[config.mk]
export PLATFORM = ihp-sg13g2
export DESIGN_NAME = dmem_arbiter
export DESIGN_NICKNAME = d
export VERILOG_FILES = /design/src/rtl/dmem_arbiter_pkg.sv /design/src/rtl/dmem_arbiter_rr_pick2.sv /design/src/rtl/dmem_arbiter.sv
export SDC_FILE = /design/constraint.sdc
export NUM_CORES = 1
export LEC_CHECK = 0
export BUFFER_PORTS_ARGS = -buffer_cell sg13g2_buf_4
export CORE_MARGIN = 22
export CORE_UTILIZATION = 42
export CTS_BUF_LIST = sg13g2_buf_4 sg13g2_buf_8
export DETAILED_ROUTE_END_ITERATION = 7
export GPL_TIMING_DRIVEN = 0
export PLACE_DENSITY = 0.79
export SYNTH_ARGS = -nofsm -noshare
export SYNTH_HDL_FRONTEND = slang
export SYNTH_SLANG_ARGS = --single-unit
[constraint.sdc]
create_clock -name clk -period 2.05 [get_ports clk]
set_input_delay 0.205 -clock clk [delete_from_list [all_inputs] [get_ports clk]]
set_output_delay 0.205 -clock clk [all_outputs]
set_load 0.05 [all_outputs]
[src/rtl/dmem_arbiter_pkg.sv]
// dmem_arbiter_pkg: shared FSM encoding, default memory depth and address legality check
// for the two-port data-memory arbiter.
package dmem_arbiter_pkg;

    localparam int DEPTH_WORDS_DEFAULT = 32;

    typedef enum logic [1:0] {
        IDLE,
        ACCESS,
        RESP
    } state_t;

    function automatic logic addr_legal(input logic [31:0] addr, input int depth_words);
        return (addr[1:0] == 2'b00) && (addr < 32'(4 * depth_words));
    endfunction

endpackage

[src/rtl/dmem_arbiter_rr_pick2.sv]
// rr_pick2: two-way round-robin picker; the pointer only matters when both ports ask.
module rr_pick2 (
    input  logic req0,
    input  logic req1,
    input  logic pointer,
    output logic winner
);

    always_comb winner = (req0 && req1) ? pointer : req1;

endmodule

[src/rtl/dmem_arbiter.sv]
// dmem_arbiter: shares one data memory between two requesters, one transaction per
// three cycles (IDLE sample, ACCESS grant/memory, RESP completion).
module dmem_arbiter
    import dmem_arbiter_pkg::*;
#(
    parameter int DEPTH_WORDS = DEPTH_WORDS_DEFAULT
) (
    input  logic        clk,
    input  logic        reset,
    input  logic        req0,
    input  logic        req1,
    input  logic        we0,
    input  logic        we1,
    input  logic [31:0] addr0,
    input  logic [31:0] addr1,
    input  logic [31:0] wdata0,
    input  logic [31:0] wdata1,
    output logic        gnt0,
    output logic        gnt1,
    output logic        rvalid0,
    output logic        rvalid1,
    output logic [31:0] rdata0,
    output logic [31:0] rdata1,
    output logic        err0,
    output logic        err1,
    output logic        mem_write_en,
    output logic [31:0] mem_read_addr,
    output logic [31:0] mem_write_addr,
    output logic [31:0] mem_write_data,
    input  logic [31:0] mem_read_data
);

    state_t      state, state_nxt;
    logic        pointer, port, we_q, err_q, winner, legal;
    logic [31:0] addr_q, wdata_q, rdata_q;

    rr_pick2 u_pick (
        .req0    (req0),
        .req1    (req1),
        .pointer (pointer),
        .winner  (winner)
    );

    assign legal          = addr_legal(addr_q, DEPTH_WORDS);
    assign mem_read_addr  = addr_q;
    assign mem_write_addr = addr_q;
    assign mem_write_data = wdata_q;

    always_ff @(posedge clk or posedge reset) begin
        if (reset) begin
            state   <= IDLE;
            pointer <= 1'b0;
            port    <= 1'b0;
            we_q    <= 1'b0;
            addr_q  <= '0;
            wdata_q <= '0;
            rdata_q <= '0;
            err_q   <= 1'b0;
        end else begin
            state <= state_nxt;
            if (state == IDLE && (req0 || req1)) begin
                pointer <= ~winner;
                port    <= winner;
                we_q    <= winner ? we1 : we0;
                addr_q  <= winner ? addr1 : addr0;
                wdata_q <= winner ? wdata1 : wdata0;
            end
            if (state == ACCESS) begin
                rdata_q <= (legal && !we_q) ? mem_read_data : '0;
                err_q   <= !legal;
            end
        end
    end

    // Outputs decode from the registered state, so reset clears them without a clock.
    always_comb begin
        state_nxt    = IDLE;
        gnt0         = 1'b0;
        gnt1         = 1'b0;
        rvalid0      = 1'b0;
        rvalid1      = 1'b0;
        rdata0       = '0;
        rdata1       = '0;
        err0         = 1'b0;
        err1         = 1'b0;
        mem_write_en = 1'b0;
        case (state)
            IDLE: state_nxt = (req0 || req1) ? ACCESS : IDLE;
            ACCESS: begin
                state_nxt    = RESP;
                gnt0         = !port;
                gnt1         = port;
                mem_write_en = we_q && legal;
            end
            RESP: begin
                state_nxt = IDLE;
                rvalid0   = !port;
                rvalid1   = port;
                rdata0    = port ? '0 : rdata_q;
                rdata1    = port ? rdata_q : '0;
                err0      = !port && err_q;
                err1      = port && err_q;
            end
            default: state_nxt = IDLE;
        endcase
    end

endmodule

After elaboration in Yosys (flattened, before gate mapping)
Cells that the tools add are included.
{"block": "totals", "wordCells": 43, "regBits": 102}
{"block": "classes", "reduce_logical": 13, "n_bitwise": 1, "n_eq_ne": 2, "n_mux": 18, "order_cmp": 1}
{"operator": "$mux 32", "count": 7}
{"operator": "$lt 32x8->1 const B", "count": 1}
{"operator": "$mux 1", "count": 10}
{"operator": "$logic_and 1x1->1", "count": 7}
{"operator": "$logic_not 2->1", "count": 2}
{"operator": "$pmux 2 s2", "count": 1}
{"operator": "$logic_not 1->1", "count": 3}
{"operator": "$eq 2x1->1 const B", "count": 1}
{"operator": "$eq 2x2->1 const B", "count": 1}
{"operator": "$logic_or 1x1->1", "count": 1}
{"operator": "$not 1->1", "count": 1}

Depth between registers and ports, before layout
Gate-level depths: netlist of run 1.
{"block": "depth", "ltp_word": 4, "mapped_depth": 8, "depth_no_buf": 6}

Cells and area by module
From an unflattened synthesis of run 1, not the netlist that was laid out.
{"block": "hier_totals", "hier_cells": 599, "hier_area_um2": 9494.8}
{"module": "dmem_arbiter", "instances": 1, "cells_per_inst": 597, "area_each_um2": 9476.6, "seq_area_each_um2": 4996.9}
{"module": "rr_pick2", "instances": 1, "cells_per_inst": 2, "area_each_um2": 18.1, "seq_area_each_um2": 0.0}

Least setup slack after synthesis of run 1
OpenSTA, ideal clock, no wires.
{"block": "synth_path", "path_kind": "register -> register", "startpoint": "register addr_q[23], in the netlist mem_read_addr[23]", "endpoint": "register rdata_q[10]", "path_slack_ps": 827, "n_path_buf": 1, "stages_incl_launch_ff": 6, "arrival_ps": 1106, "required_time_ps": 1934, "path_cell_list": "dfrbpq_1 -> nor4_2 -> nand4_1 -> nor3_2 -> buf_8 -> a21o_1"}
{"block": "synth_via", "elab_chain_len": 4}
{"item": "start, declared", "line_no": "dmem_arbiter.sv:35", "rtl": "logic [31:0] addr_q, wdata_q, rdata_q;"}
{"item": "start signal, assigned", "line_no": "dmem_arbiter.sv:65", "rtl": "addr_q <= winner ? addr1 : addr0;"}
{"item": "$lt 32x8->1", "line_no": "dmem_arbiter_pkg.sv:14", "rtl": "return (addr[1:0] == 2'b00) && (addr < 32'(4 * depth_words));"}
{"item": "$logic_and 1x1->1", "line_no": "dmem_arbiter_pkg.sv:14"}
{"item": "$logic_and 1x1->1", "line_no": "dmem_arbiter.sv:69", "rtl": "rdata_q <= (legal && !we_q) ? mem_read_data : '0;"}
{"item": "$mux 32", "line_no": "dmem_arbiter.sv:69"}
{"item": "end signal, assigned", "line_no": "dmem_arbiter.sv:69"}
{"item": "end, declared", "line_no": "dmem_arbiter.sv:35"}
No other way between the ends.
A chain may end at the register's enable or synchronous reset.

Worst setup path after layout of run 1
{"block": "layout_path", "startpoint": "register port", "endpoint": "output rdata1[11]"}
{"block": "layout_via", "elab_chain_len": 2}
{"item": "start, declared", "line_no": "dmem_arbiter.sv:34", "rtl": "logic pointer, port, we_q, err_q, winner, legal;"}
{"item": "start signal, assigned", "line_no": "dmem_arbiter.sv:63", "rtl": "port <= winner;"}
{"item": "$mux 32", "line_no": "dmem_arbiter.sv:100", "rtl": "rdata1 = port ? rdata_q : '0;"}
{"item": "$mux 32", "line_no": "dmem_arbiter.sv:87", "rtl": "case (state)"}
{"item": "end, declared", "line_no": "dmem_arbiter.sv:23", "rtl": "output logic [31:0] rdata1,"}
No other way between the ends.

==> results.json, run 1 <==
{
  "status": "finished, violations left",
  "violations": "max-fanout violations",
  "synth-seq-cells": 102,
  "htreeDepth": 4,
  "postSynthAreaPerCell_sq_um": 15.67,
  "numCtsBuffers": 17,
  "slowest_delay_ns": 0.21,
  "grt_pass1_vias": 5844,
  "critPathKind": "reg2out",
  "cts_buffer_depth": 2,
  "fin_nets": 1174,
  "ctsRootBufferMaster": "buf_8",
  "grt_pass1_wl_um": 45680,
  "nWellTaps": 0,
  "rsz0062_at_grt": "no",
  "drt-total-wl_um": 31400,
  "dp_hpwl_um": 26900,
  "combPwrFrac_pct": 46.9,
  "max_slew.worst_pin.slew_ns": 0.2921,
  "clkPwrFrac_pct": 11.8,
  "syn-num-nets": 766,
  "num_io_pins": 333,
  "setup-tns-final_ns": 0,
  "num-fill-cells": 1105,
  "portBuffers": 332,
  "fp.dieW_um": 193.6,
  "power_density_nw_per_um2": 641.8,
  "grt_antenna_before_repair": 0,
  "ys_warn_count": 1,
  "wl_per_cell_um": 30.91,
  "peakVddDrop_uv": 20900,
  "synth_cell_types": 22,
  "die_y_um": 193.6,
  "netSwitchingFraction_pct": 39.12,
  "clkSinkCount": 102,
  "tritoncts": "built",
  "grtUsagemetal4_pct": 0,
  "drv_fanout": 1,
  "area_delta_synth_final_pct": 60.52,
  "p_leak_nw": 562.4,
  "netlist_area_sq_um": 9402,
  "worst_path_max_delay_cell": "dfrbpq_1",
  "grt_usage_pct": 11.12,
  "fin_util_pct": 68.58,
  "drtIter0Drc": 247,
  "hold_class": "in2reg",
  "grt_max_degree": 17,
  "seqPwrFrac_pct": 41.4,
  "critPathTopFamily": "buffers and inverters",
  "via_per_inst": 5.238,
  "end_kind": "output port",
  "yosysSeqAreaShare_pct": 53.15,
  "ctsResizeCount": 0,
  "firstDrtPassIters": 4,
  "grt_overflow_total": 0,
  "fin_area_sq_um": 15090,
  "drv_slew": 0,
  "cts_setup_buffers": 0,
  "grt_util_metal2_pct": 25.93,
  "antenna_left": 0,
  "clk_pin_slew_ns": 0.04,
  "vias": 5322,
  "intPower_mw": 5.896,
  "crit_buf_inv": 5,
  "die_area_sq_um": 37490,
  "synth-main-ff-cell": "dfrbpq_1",
  "fin_crit_ns": 1.542,
  "fp-row-count": 39,
  "diodes": 0,
  "p_sw_mw": 3.789,
  "place_congestion": 0.6330,
  "slew_headroom_pct": 88.35,
  "period_share_pct": 75.23,
  "fin_worst_skew_ns": 0.005043,
  "path_cells": "inv_1 > nor3_1 > buf_1 > buf_1 > buf_1 > and2_1 > buf_4",
  "drv_cap": 0,
  "crit_path_start_kind": "register",
  "syn_inst": 600,
  "crit_fanout": 8,
  "crit_path_frequent_cell": "buf_1",
  "required_ns": 1.85,
  "start_util_pct": 42.72,
  "crit_arrival_ns": 1.34,
  "ctsHoldBuffers": 0,
  "drive_gt1_share_pct": 36.42,
  "drc": 0,
  "fmax_mhz": 648.4,
  "core_area_sq_um": 22010,
  "setup_violations": 0,
  "grt_use_metal3_pct": 19.25,
  "hold_violations": 0,
  "place_area_sq_um": 14640,
  "clk_latency_ns": 0.23,
  "busiest_layer": "Metal2"
}
## cells by family (layout without fill, tap and decap cells)
family          count (synthesis)  after routing  synth area share (%)
simple gates                  381            381                 35.12
flops                         102            102                 53.15
buf+inv                        82            498                 6.986
compound gates                 34             34                 4.554
mux                             1              1                0.1930
## cell usage after synthesis (3+ instances only)
master    number  area (sq um)
a21o_1        33         419.1
and2_1        67         607.8
buf_1         67         486.3
buf_2          6         54.43
buf_8          3         70.76
dfrbpq_1     102          4997
inv_1          3         16.33
nand2_1      131         950.7
nand3_1      130          1179
nor2_1         5         36.29
nor2b_1       32         290.3
nor3_1         3         27.22
nor4_2         6         130.6
## cells in the final DEF (no fill, tap or decap), types with 2 or more instances in the layout
| master | netlist | final |
|---|---|---|
| buf_4 | 0 | 332 |
| nand2_1 | 131 | 131 |
| nand3_1 | 130 | 130 |
| buf_1 | 67 | 124 |
| dfrbpq_1 | 102 | 102 |
| and2_1 | 67 | 67 |
| a21o_1 | 33 | 33 |
| nor2b_1 | 32 | 32 |
| buf_8 | 3 | 20 |
| inv_1 | 3 | 12 |
| nor4_2 | 6 | 6 |
| buf_2 | 6 | 6 |
| nor2_1 | 5 | 5 |
| nor3_1 | 3 | 3 |
| inv_4 | 2 | 2 |
| nand4_1 | 2 | 2 |
| nand2b_1 | 2 | 2 |
| inv_2 | 1 | 2 |
## power by group through the flow
stage	clock network [mW]	logic [mW]	registers (mW)
3_5_place_dp	0	4.55	4.03
4_1_cts	1.16	4.55	4.01
6_report	1.14	4.54	4.01
2_1_floorplan	0	1.68	4.90
3_3_place_gp	0	4.36	4.03
5_1_grt	1.23	4.81	4.07
## flip-flops by register name (all words and copies together) (netlist names)
name and count:
err_q 1, mem_read_addr 32, mem_write_data 32, pointer 1, port 1, rdata_q 32, state 2, we_q 1
## through the flow
stage / instances / hold slack [ns] / power, mW / worst slack, ns
5_1_grt: 1016 / 0.1379 / 10.11 / 0.3698
2_1_floorplan: 600 / 0.2757 / 6.578 / 0.7450
3_3_place_gp: 932 / 0.2892 / 8.387 / 0.2721
6_report: 1016 / 0.1610 / 9.686 / 0.5077
3_5_place_dp: 989 / 0.2973 / 8.583 / 0.5376
4_1_cts: 1016 / 0.1439 / 9.718 / 0.4885
## path summary, 6_finish.rpt
kind	slack (ns)	cells past startpoint	end	startpoint
max reg2reg	0.54	10	mem_write_data[24]	state[0]
min reg2reg	0.30	2	mem_write_data[1]	mem_write_data[1]
min	0.16	3	mem_write_data[31]	wdata1[31]
max	0.51	7	rdata1[11]	port
min in group asynchronous	0.46	4	rdata_q[30]	reset
max in group asynchronous	0.93	6	mem_read_addr[0]	reset
## tightest hold or removal path, stage by stage
cell,delay [ns]
buf_4,0.06
nand2_1,0.03
nand3_1,0.06
## layout make-up
| cell class | count | area, sq um | area share [%] |
|---|---|---|---|
| sequential | 102 | 4997 | 33.11 |
| timing repair buffer | 389 | 5233 | 34.67 |
| buffer | 76 | 611.5 | 4.051 |
| clock buffer | 17 | 401.0 | 2.657 |
| multi-input combinational | 416 | 3749 | 24.84 |
| inverter | 6 | 47.17 | 0.3126 |
| clock inverter | 10 | 54.43 | 0.3607 |
## layer usage
layer   vias to the layer above  routed length, um
Metal5                        -                  2
Metal4                        2                304
Metal3                       50              15490
Metal2                     2417              15600
Metal1                     2853                  -
Note: power is estimated with default switching activity, not from simulation.
==> run 2, diff against run 1 <==
- CORE_UTILIZATION: 42 -> 47
- PLACE_DENSITY: 0.79 -> 0.84
- clock period: 2.05 -> 1.45 ns (I/O delays scaled with it)
==> run 2 against run 1 <==
The flow still finishes with violations (max-fanout violations). Core utilization increased by 8.5 points. Die area decreased by 8.3%. Critical endpoint is now rdata0[4]. Sequential power rose by 42%. Register-to-register slack got worse by 0.46 ns. Largest cell class unchanged. Cell count increased by 0.49%. Worst hold slack got worse by 0.063 ns. Combinational power increased by 44%. Critical path type unchanged. Highest routed layer is now Metal4.
==> results.json, run 2 (same netlist as run 1, synthesis figures left out) <==
{
  "core_area_sq_um": 19740,
  "drv_fanout": 1,
  "violations": "max-fanout violations",
  "drive_gt1_share_pct": 38.88,
  "required_ns": 1.31,
  "dpl.cell_count": 989,
  "grt_pass1_vias": 5854,
  "peakVddDrop_uv": 13980,
  "rsz0062_at_grt": "no",
  "drv_cap": 0,
  "fin_worst_skew_ns": 0.002683,
  "grt_max_degree": 17,
  "nWellTaps": 0,
  "power_mw": 13.79,
  "grt_pass1_wl_um": 47100,
  "numCtsBuffers": 17,
  "crit_path_start_kind": "register",
  "end_kind": "output port",
  "start_util_pct": 47.64,
  "grt_antenna_before_repair": 0,
  "fp-row-count": 37,
  "place_ws_ns": -0.08945,
  "p_leak_nw": 431.1,
  "diodes": 0,
  "critPathKind": "reg2out",
  "die_area_sq_um": 34390,
  "via_per_inst": 5.497,
  "fp.dieW_um": 185.4,
  "crit_fanout": 8,
  "setup_violations": 0,
  "drtIter0Drc": 339,
  "ctsRootBufferMaster": "buf_8",
  "fin_cells": 1021,
  "final_cell_mix": "333 x buf_4, 131 x nand2_1, 130 x nand3_1",
  "fmax_mhz": 725.7,
  "fin_area_sq_um": 15220,
  "drv_slew": 0,
  "rrSetupSlack_ns": 0.08,
  "grt_overflow_total": 0,
  "setup_ws_ns": 0.07201,
  "hold_violations": 0,
  "dp_hpwl_um": 28040,
  "antenna_left": 0,
  "clk_latency_ns": 0.23,
  "clk_pin_slew_ns": 0.03,
  "htreeDepth": 4,
  "slew_headroom_pct": 89.96,
  "setup-tns-final_ns": 0,
  "tritoncts": "built",
  "drt-total-wl_um": 32480,
  "drc": 0,
  "die_y_um": 185.4,
  "path_cells": "nor3_1 > buf_2 > buf_1 > buf_2 > and2_1 > buf_4",
  "vias": 5612,
  "power_density_nw_per_um2": 906.1,
  "final_common_cell": "buf_4",
  "firstDrtPassIters": 4,
  "cts_buffer_depth": 2,
  "clkSinkCount": 102,
  "status": "finished, violations left",
  "max_slew.worst_pin.slew_ns": 0.2518,
  "period_share_pct": 95.03,
  "hold_class": "in2reg",
  "wl_per_cell_um": 31.81,
  "crit_arrival_ns": 1.23,
  "area_delta_synth_final_pct": 61.85,
  "portBuffers": 332,
  "fin_nets": 1179,
  "place_area_sq_um": 14640,
  "fin_crit_ns": 1.378,
  "place_congestion": 0.6328,
  "num_io_pins": 333,
  "worst_path_max_delay_cell": "dfrbpq_1",
  "crit_path_frequent_cell": "buf_2",
  "grt_usage_pct": 12.55,
  "slowest_delay_ns": 0.21
}
run 2: cell types whose count changed in the layout (fill, tap and decap cells not counted), sizes merged:
cell and change:
buf +5
run 2: report_power, final:
group / total (mW) / internal (mW) / switching [mW]
clock: 1.58 / 0.876 / 0.700
combinational: 6.53 / 2.39 / 4.14
sequential: 5.68 / 5.14 / 0.547
total: 13.8 / 8.40 / 5.39
run 2: critical path, delay by kind of cell, from the launching register on:
family                 cells  cell delay, ns
buffers and inverters      4            0.55
and+or+nand+nor            2            0.23
DFF                        1            0.21
run 2: what timing repair did:
item                       CTS  global route
gates resized for setup      6            20
pin swaps                    1             2
gates cloned                 0             0
hold buffers                 0             0
setup buffers                2             3
setup endpoints to repair   56           106
run 2: path summary, 6_finish.rpt:
path / from / end / cells past startpoint
max: state[0] / rdata0[4] / 6
max in group asynchronous: reset / mem_read_addr[1] / 5
min in group asynchronous: reset / rdata_q[21] / 3
min: mem_read_data[18] / rdata_q[18] / 2
max reg2reg: mem_read_addr[0] / rdata_q[28] / 8
min reg2reg: mem_write_data[8] / mem_write_data[8] / 2
run 2: area by class of cell:
| cell class | instances | area [sq um] |
|---|---|---|
| clock inverters | 10 | 54.43 |
| repair buffers | 394 | 5331 |
| flip-flops and latches | 102 | 4999 |
| multi-input cells | 416 | 3756 |
| inverters | 6 | 47.17 |
| plain buffers | 76 | 629.6 |
| clock buffers | 17 | 401.0 |
| fillers | 843 | 4520 |
run 2: metrics by stage:
stage / hold slack (ns) / utilization, %
6_report: 0.09798 / 77.10
5_1_grt: 0.07279 / 77.10
4_1_cts: 0.08335 / 76.68
3_5_place_dp: 0.2989 / 74.16
3_3_place_gp: 0.2871 / 72.06
2_1_floorplan: 0.2683 / -
run 2: per-layer routing:
metal   wire (um)  track usage (%)  vias to the layer above
Metal5          0                0                        -
Metal3      14620            19.58                      115
Metal2      17170            31.93                     2642
Metal4        684           0.1459                        0
Metal1          -                -                     2855
==> run 3, diff against run 2 <==
- ABC_AREA: unset -> 1
- CORE_UTILIZATION: 47 -> 35
- PLACE_DENSITY: 0.84 -> unset
==> run 3 against run 2 <==
The flow still finishes with violations (max-fanout violations). Critical path depth increased by 1. Sequential power down 2%. Final area rose by 5.3%. Largest power group unchanged. Global-route usage down 2.9 points. Critical path type unchanged. Wire length is 3.0% higher. Power rose by 1.3%. Setup slack improved by 0.040 ns. Non-clock buffer count fell by 8. Combinational power rose by 4.0%. Synthesized cell count is 19% higher. Maximum frequency grew 3.0%. Critical endpoint is now rdata0[1].
==> results.json, run 3 <==
{
  "seqCellArea_sq_um": 5002,
  "fin_cells": 1128,
  "synth-seq-cells": 102,
  "dp_hpwl_um": 28480,
  "vias": 5610,
  "slew_headroom_pct": 89.30,
  "postSynthAreaPerCell_sq_um": 14.31,
  "die_area_sq_um": 46050,
  "synth_commonest_cells": "265 x nand2_1, 102 x dfrbpq_1, 87 x nor2_1, 65 x nand3_1, 42 x buf_1",
  "via_per_inst": 4.973,
  "syn-num-nets": 878,
  "synthTopCellsByArea": "dfrbpq_1 49%, nand2_1 19%, nor2_1 6.2%",
  "diodes": 0,
  "fin_worst_skew_ns": 0.005368,
  "fin_crit_ns": 1.338,
  "fp.dieW_um": 214.6,
  "start_util_pct": 35.94,
  "fmax_mhz": 747.5,
  "grt_antenna_before_repair": 0,
  "drtIter0Drc": 205,
  "synth-main-ff-cell": "dfrbpq_1",
  "tritoncts": "built",
  "status": "finished, violations left",
  "grt_max_degree": 17,
  "place_area_sq_um": 15400,
  "place_ws_ns": -0.1765,
  "drc": 0,
  "period_share_pct": 92.27,
  "num-fill-cells": 1634,
  "area_delta_synth_final_pct": 57.25,
  "multiInputGateArea_sq_um": 3968,
  "power_density_nw_per_um2": 872.3,
  "grt_pass1_wl_um": 47700,
  "htreeDepth": 4,
  "syn_inst": 712,
  "crit_path_start_kind": "register",
  "synth_top_area_share_pct": 49.06,
  "yosysTopAreaCell": "dfrbpq_1",
  "num_io_pins": 333,
  "setup_violations": 0,
  "setup_ws_ns": 0.1121,
  "place_congestion": 0.6199,
  "cts_buffer_depth": 2,
  "hold_class": "in2reg",
  "final_cell_mix": "342 x buf_4, 264 x nand2_1, 99 x dfrbpq_1",
  "drt-total-wl_um": 33470,
  "clk_pin_slew_ns": 0.03,
  "power_mw": 13.97,
  "crit_fanout": 8,
  "hold_violations": 0,
  "clk_latency_ns": 0.24,
  "peakVddDrop_uv": 13920,
  "core_area_sq_um": 28340,
  "fp-row-count": 44,
  "nWellTaps": 0,
  "required_ns": 1.31,
  "dpl.cell_count": 1098,
  "violations": "max-fanout violations",
  "p_leak_nw": 902.6,
  "rsz0062_at_grt": "yes",
  "die_y_um": 214.6,
  "end_kind": "output port",
  "grt_usage_pct": 9.673,
  "synth_cell_types": 21,
  "drv_slew": 0,
  "final_common_cell": "buf_4",
  "firstDrtPassIters": 4,
  "grt_pass1_vias": 6130,
  "clkSinkCount": 102,
  "drive_gt1_share_pct": 39.98,
  "drv_fanout": 1,
  "ctsRootBufferMaster": "buf_8",
  "wl_per_cell_um": 29.67,
  "setup-tns-final_ns": 0,
  "netlist_area_sq_um": 10190,
  "portBuffers": 332,
  "grt_overflow_total": 0,
  "ys_warn_count": 1,
  "critPathKind": "reg2out",
  "yosysSeqAreaShare_pct": 49.06,
  "synth_most_common_cell": "nand2_1",
  "max_slew.worst_pin.slew_ns": 0.2683,
  "fin_nets": 1286,
  "drv_cap": 0,
  "numCtsBuffers": 17,
  "crit_arrival_ns": 1.19,
  "fin_area_sq_um": 16020,
  "antenna_left": 0
}
[run 3: cell types whose count changed in the layout (fill, tap and decap cells not counted), sizes merged, moves of 32 or more]
cell,before,now
nand3,130,65
a21o,33,1
nor2,5,90
nand2,132,300
inv,16,51
and2,67,1
[run 3: final cells by class]
type                            instances  share of cell area [%]
Inverter                               41                   1.484
Multi-Input combinational cell        496                   24.77
Buffer                                 72                   6.287
Sequential cell                       102                   31.23
Clock inverter                         10                  0.3398
Timing Repair Buffer                  390                   33.38
Clock buffer                           17                   2.503
[run 3: final timing paths]
check	start	to	slack (ns)	cells after the start
min in group asynchronous	reset	mem_read_addr[30]	0.43	4
min reg2reg	rdata_q[28]	rdata_q[28]	0.29	2
max reg2reg	mem_read_addr[20]	rdata_q[15]	0.12	11
min	wdata0[26]	mem_write_data[26]	0.08	3
max	state[0]	rdata0[1]	0.11	7
max in group asynchronous	reset	rdata_q[14]	0.41	6
[run 3: metal layers]
metal	up-vias	global-route usage, %	wire length [um]
Metal1	3033	-	-
Metal2	2545	22.48	16780
Metal3	32	16.80	16470
Metal4	0	0	225
Metal5	-	0	0
[run 3: cells by family after synthesis]
kind of cell           after synthesis  synth area share, %
and+or+nand+nor                    491                38.23
buffers and inverters              114                12.24
DFF                                102                49.06
AOI/OAI and AO/OA                    5               0.4809
[run 3: report_power, final]
group	switching, mW	total [mW]	internal (mW)
clock	0.736	1.61	0.877
combinational	4.11	6.79	2.68
sequential	0.467	5.57	5.10
[run 3: what timing repair did]
item,4_1_cts,5_1_grt
hold buffers,0,0
setup buffers,3,1
endpoints found under the setup margin,75,107
pin swaps,0,2
resized for setup,7,30
[run 3: worst max-delay path: stages, from the launching register on]
cell,delay [ns]
dfrbpq_1,0.19
nand2b_1,0.13
nor2_2,0.11
inv_4,0.06
buf_4,0.09
buf_2,0.13
nor2_1,0.09
buf_4,0.15
[run 3: metrics by stage]
| stage | utilization [%] | hold slack (ns) |
|---|---|---|
| 2_1_floorplan | - | 0.2558 |
| 3_3_place_gp | 52.95 | 0.2814 |
| 3_5_place_dp | 54.33 | 0.2836 |
| 4_1_cts | 56.13 | 0.06295 |
| 5_1_grt | 56.52 | 0.06129 |
| 6_report | 56.52 | 0.08280 |
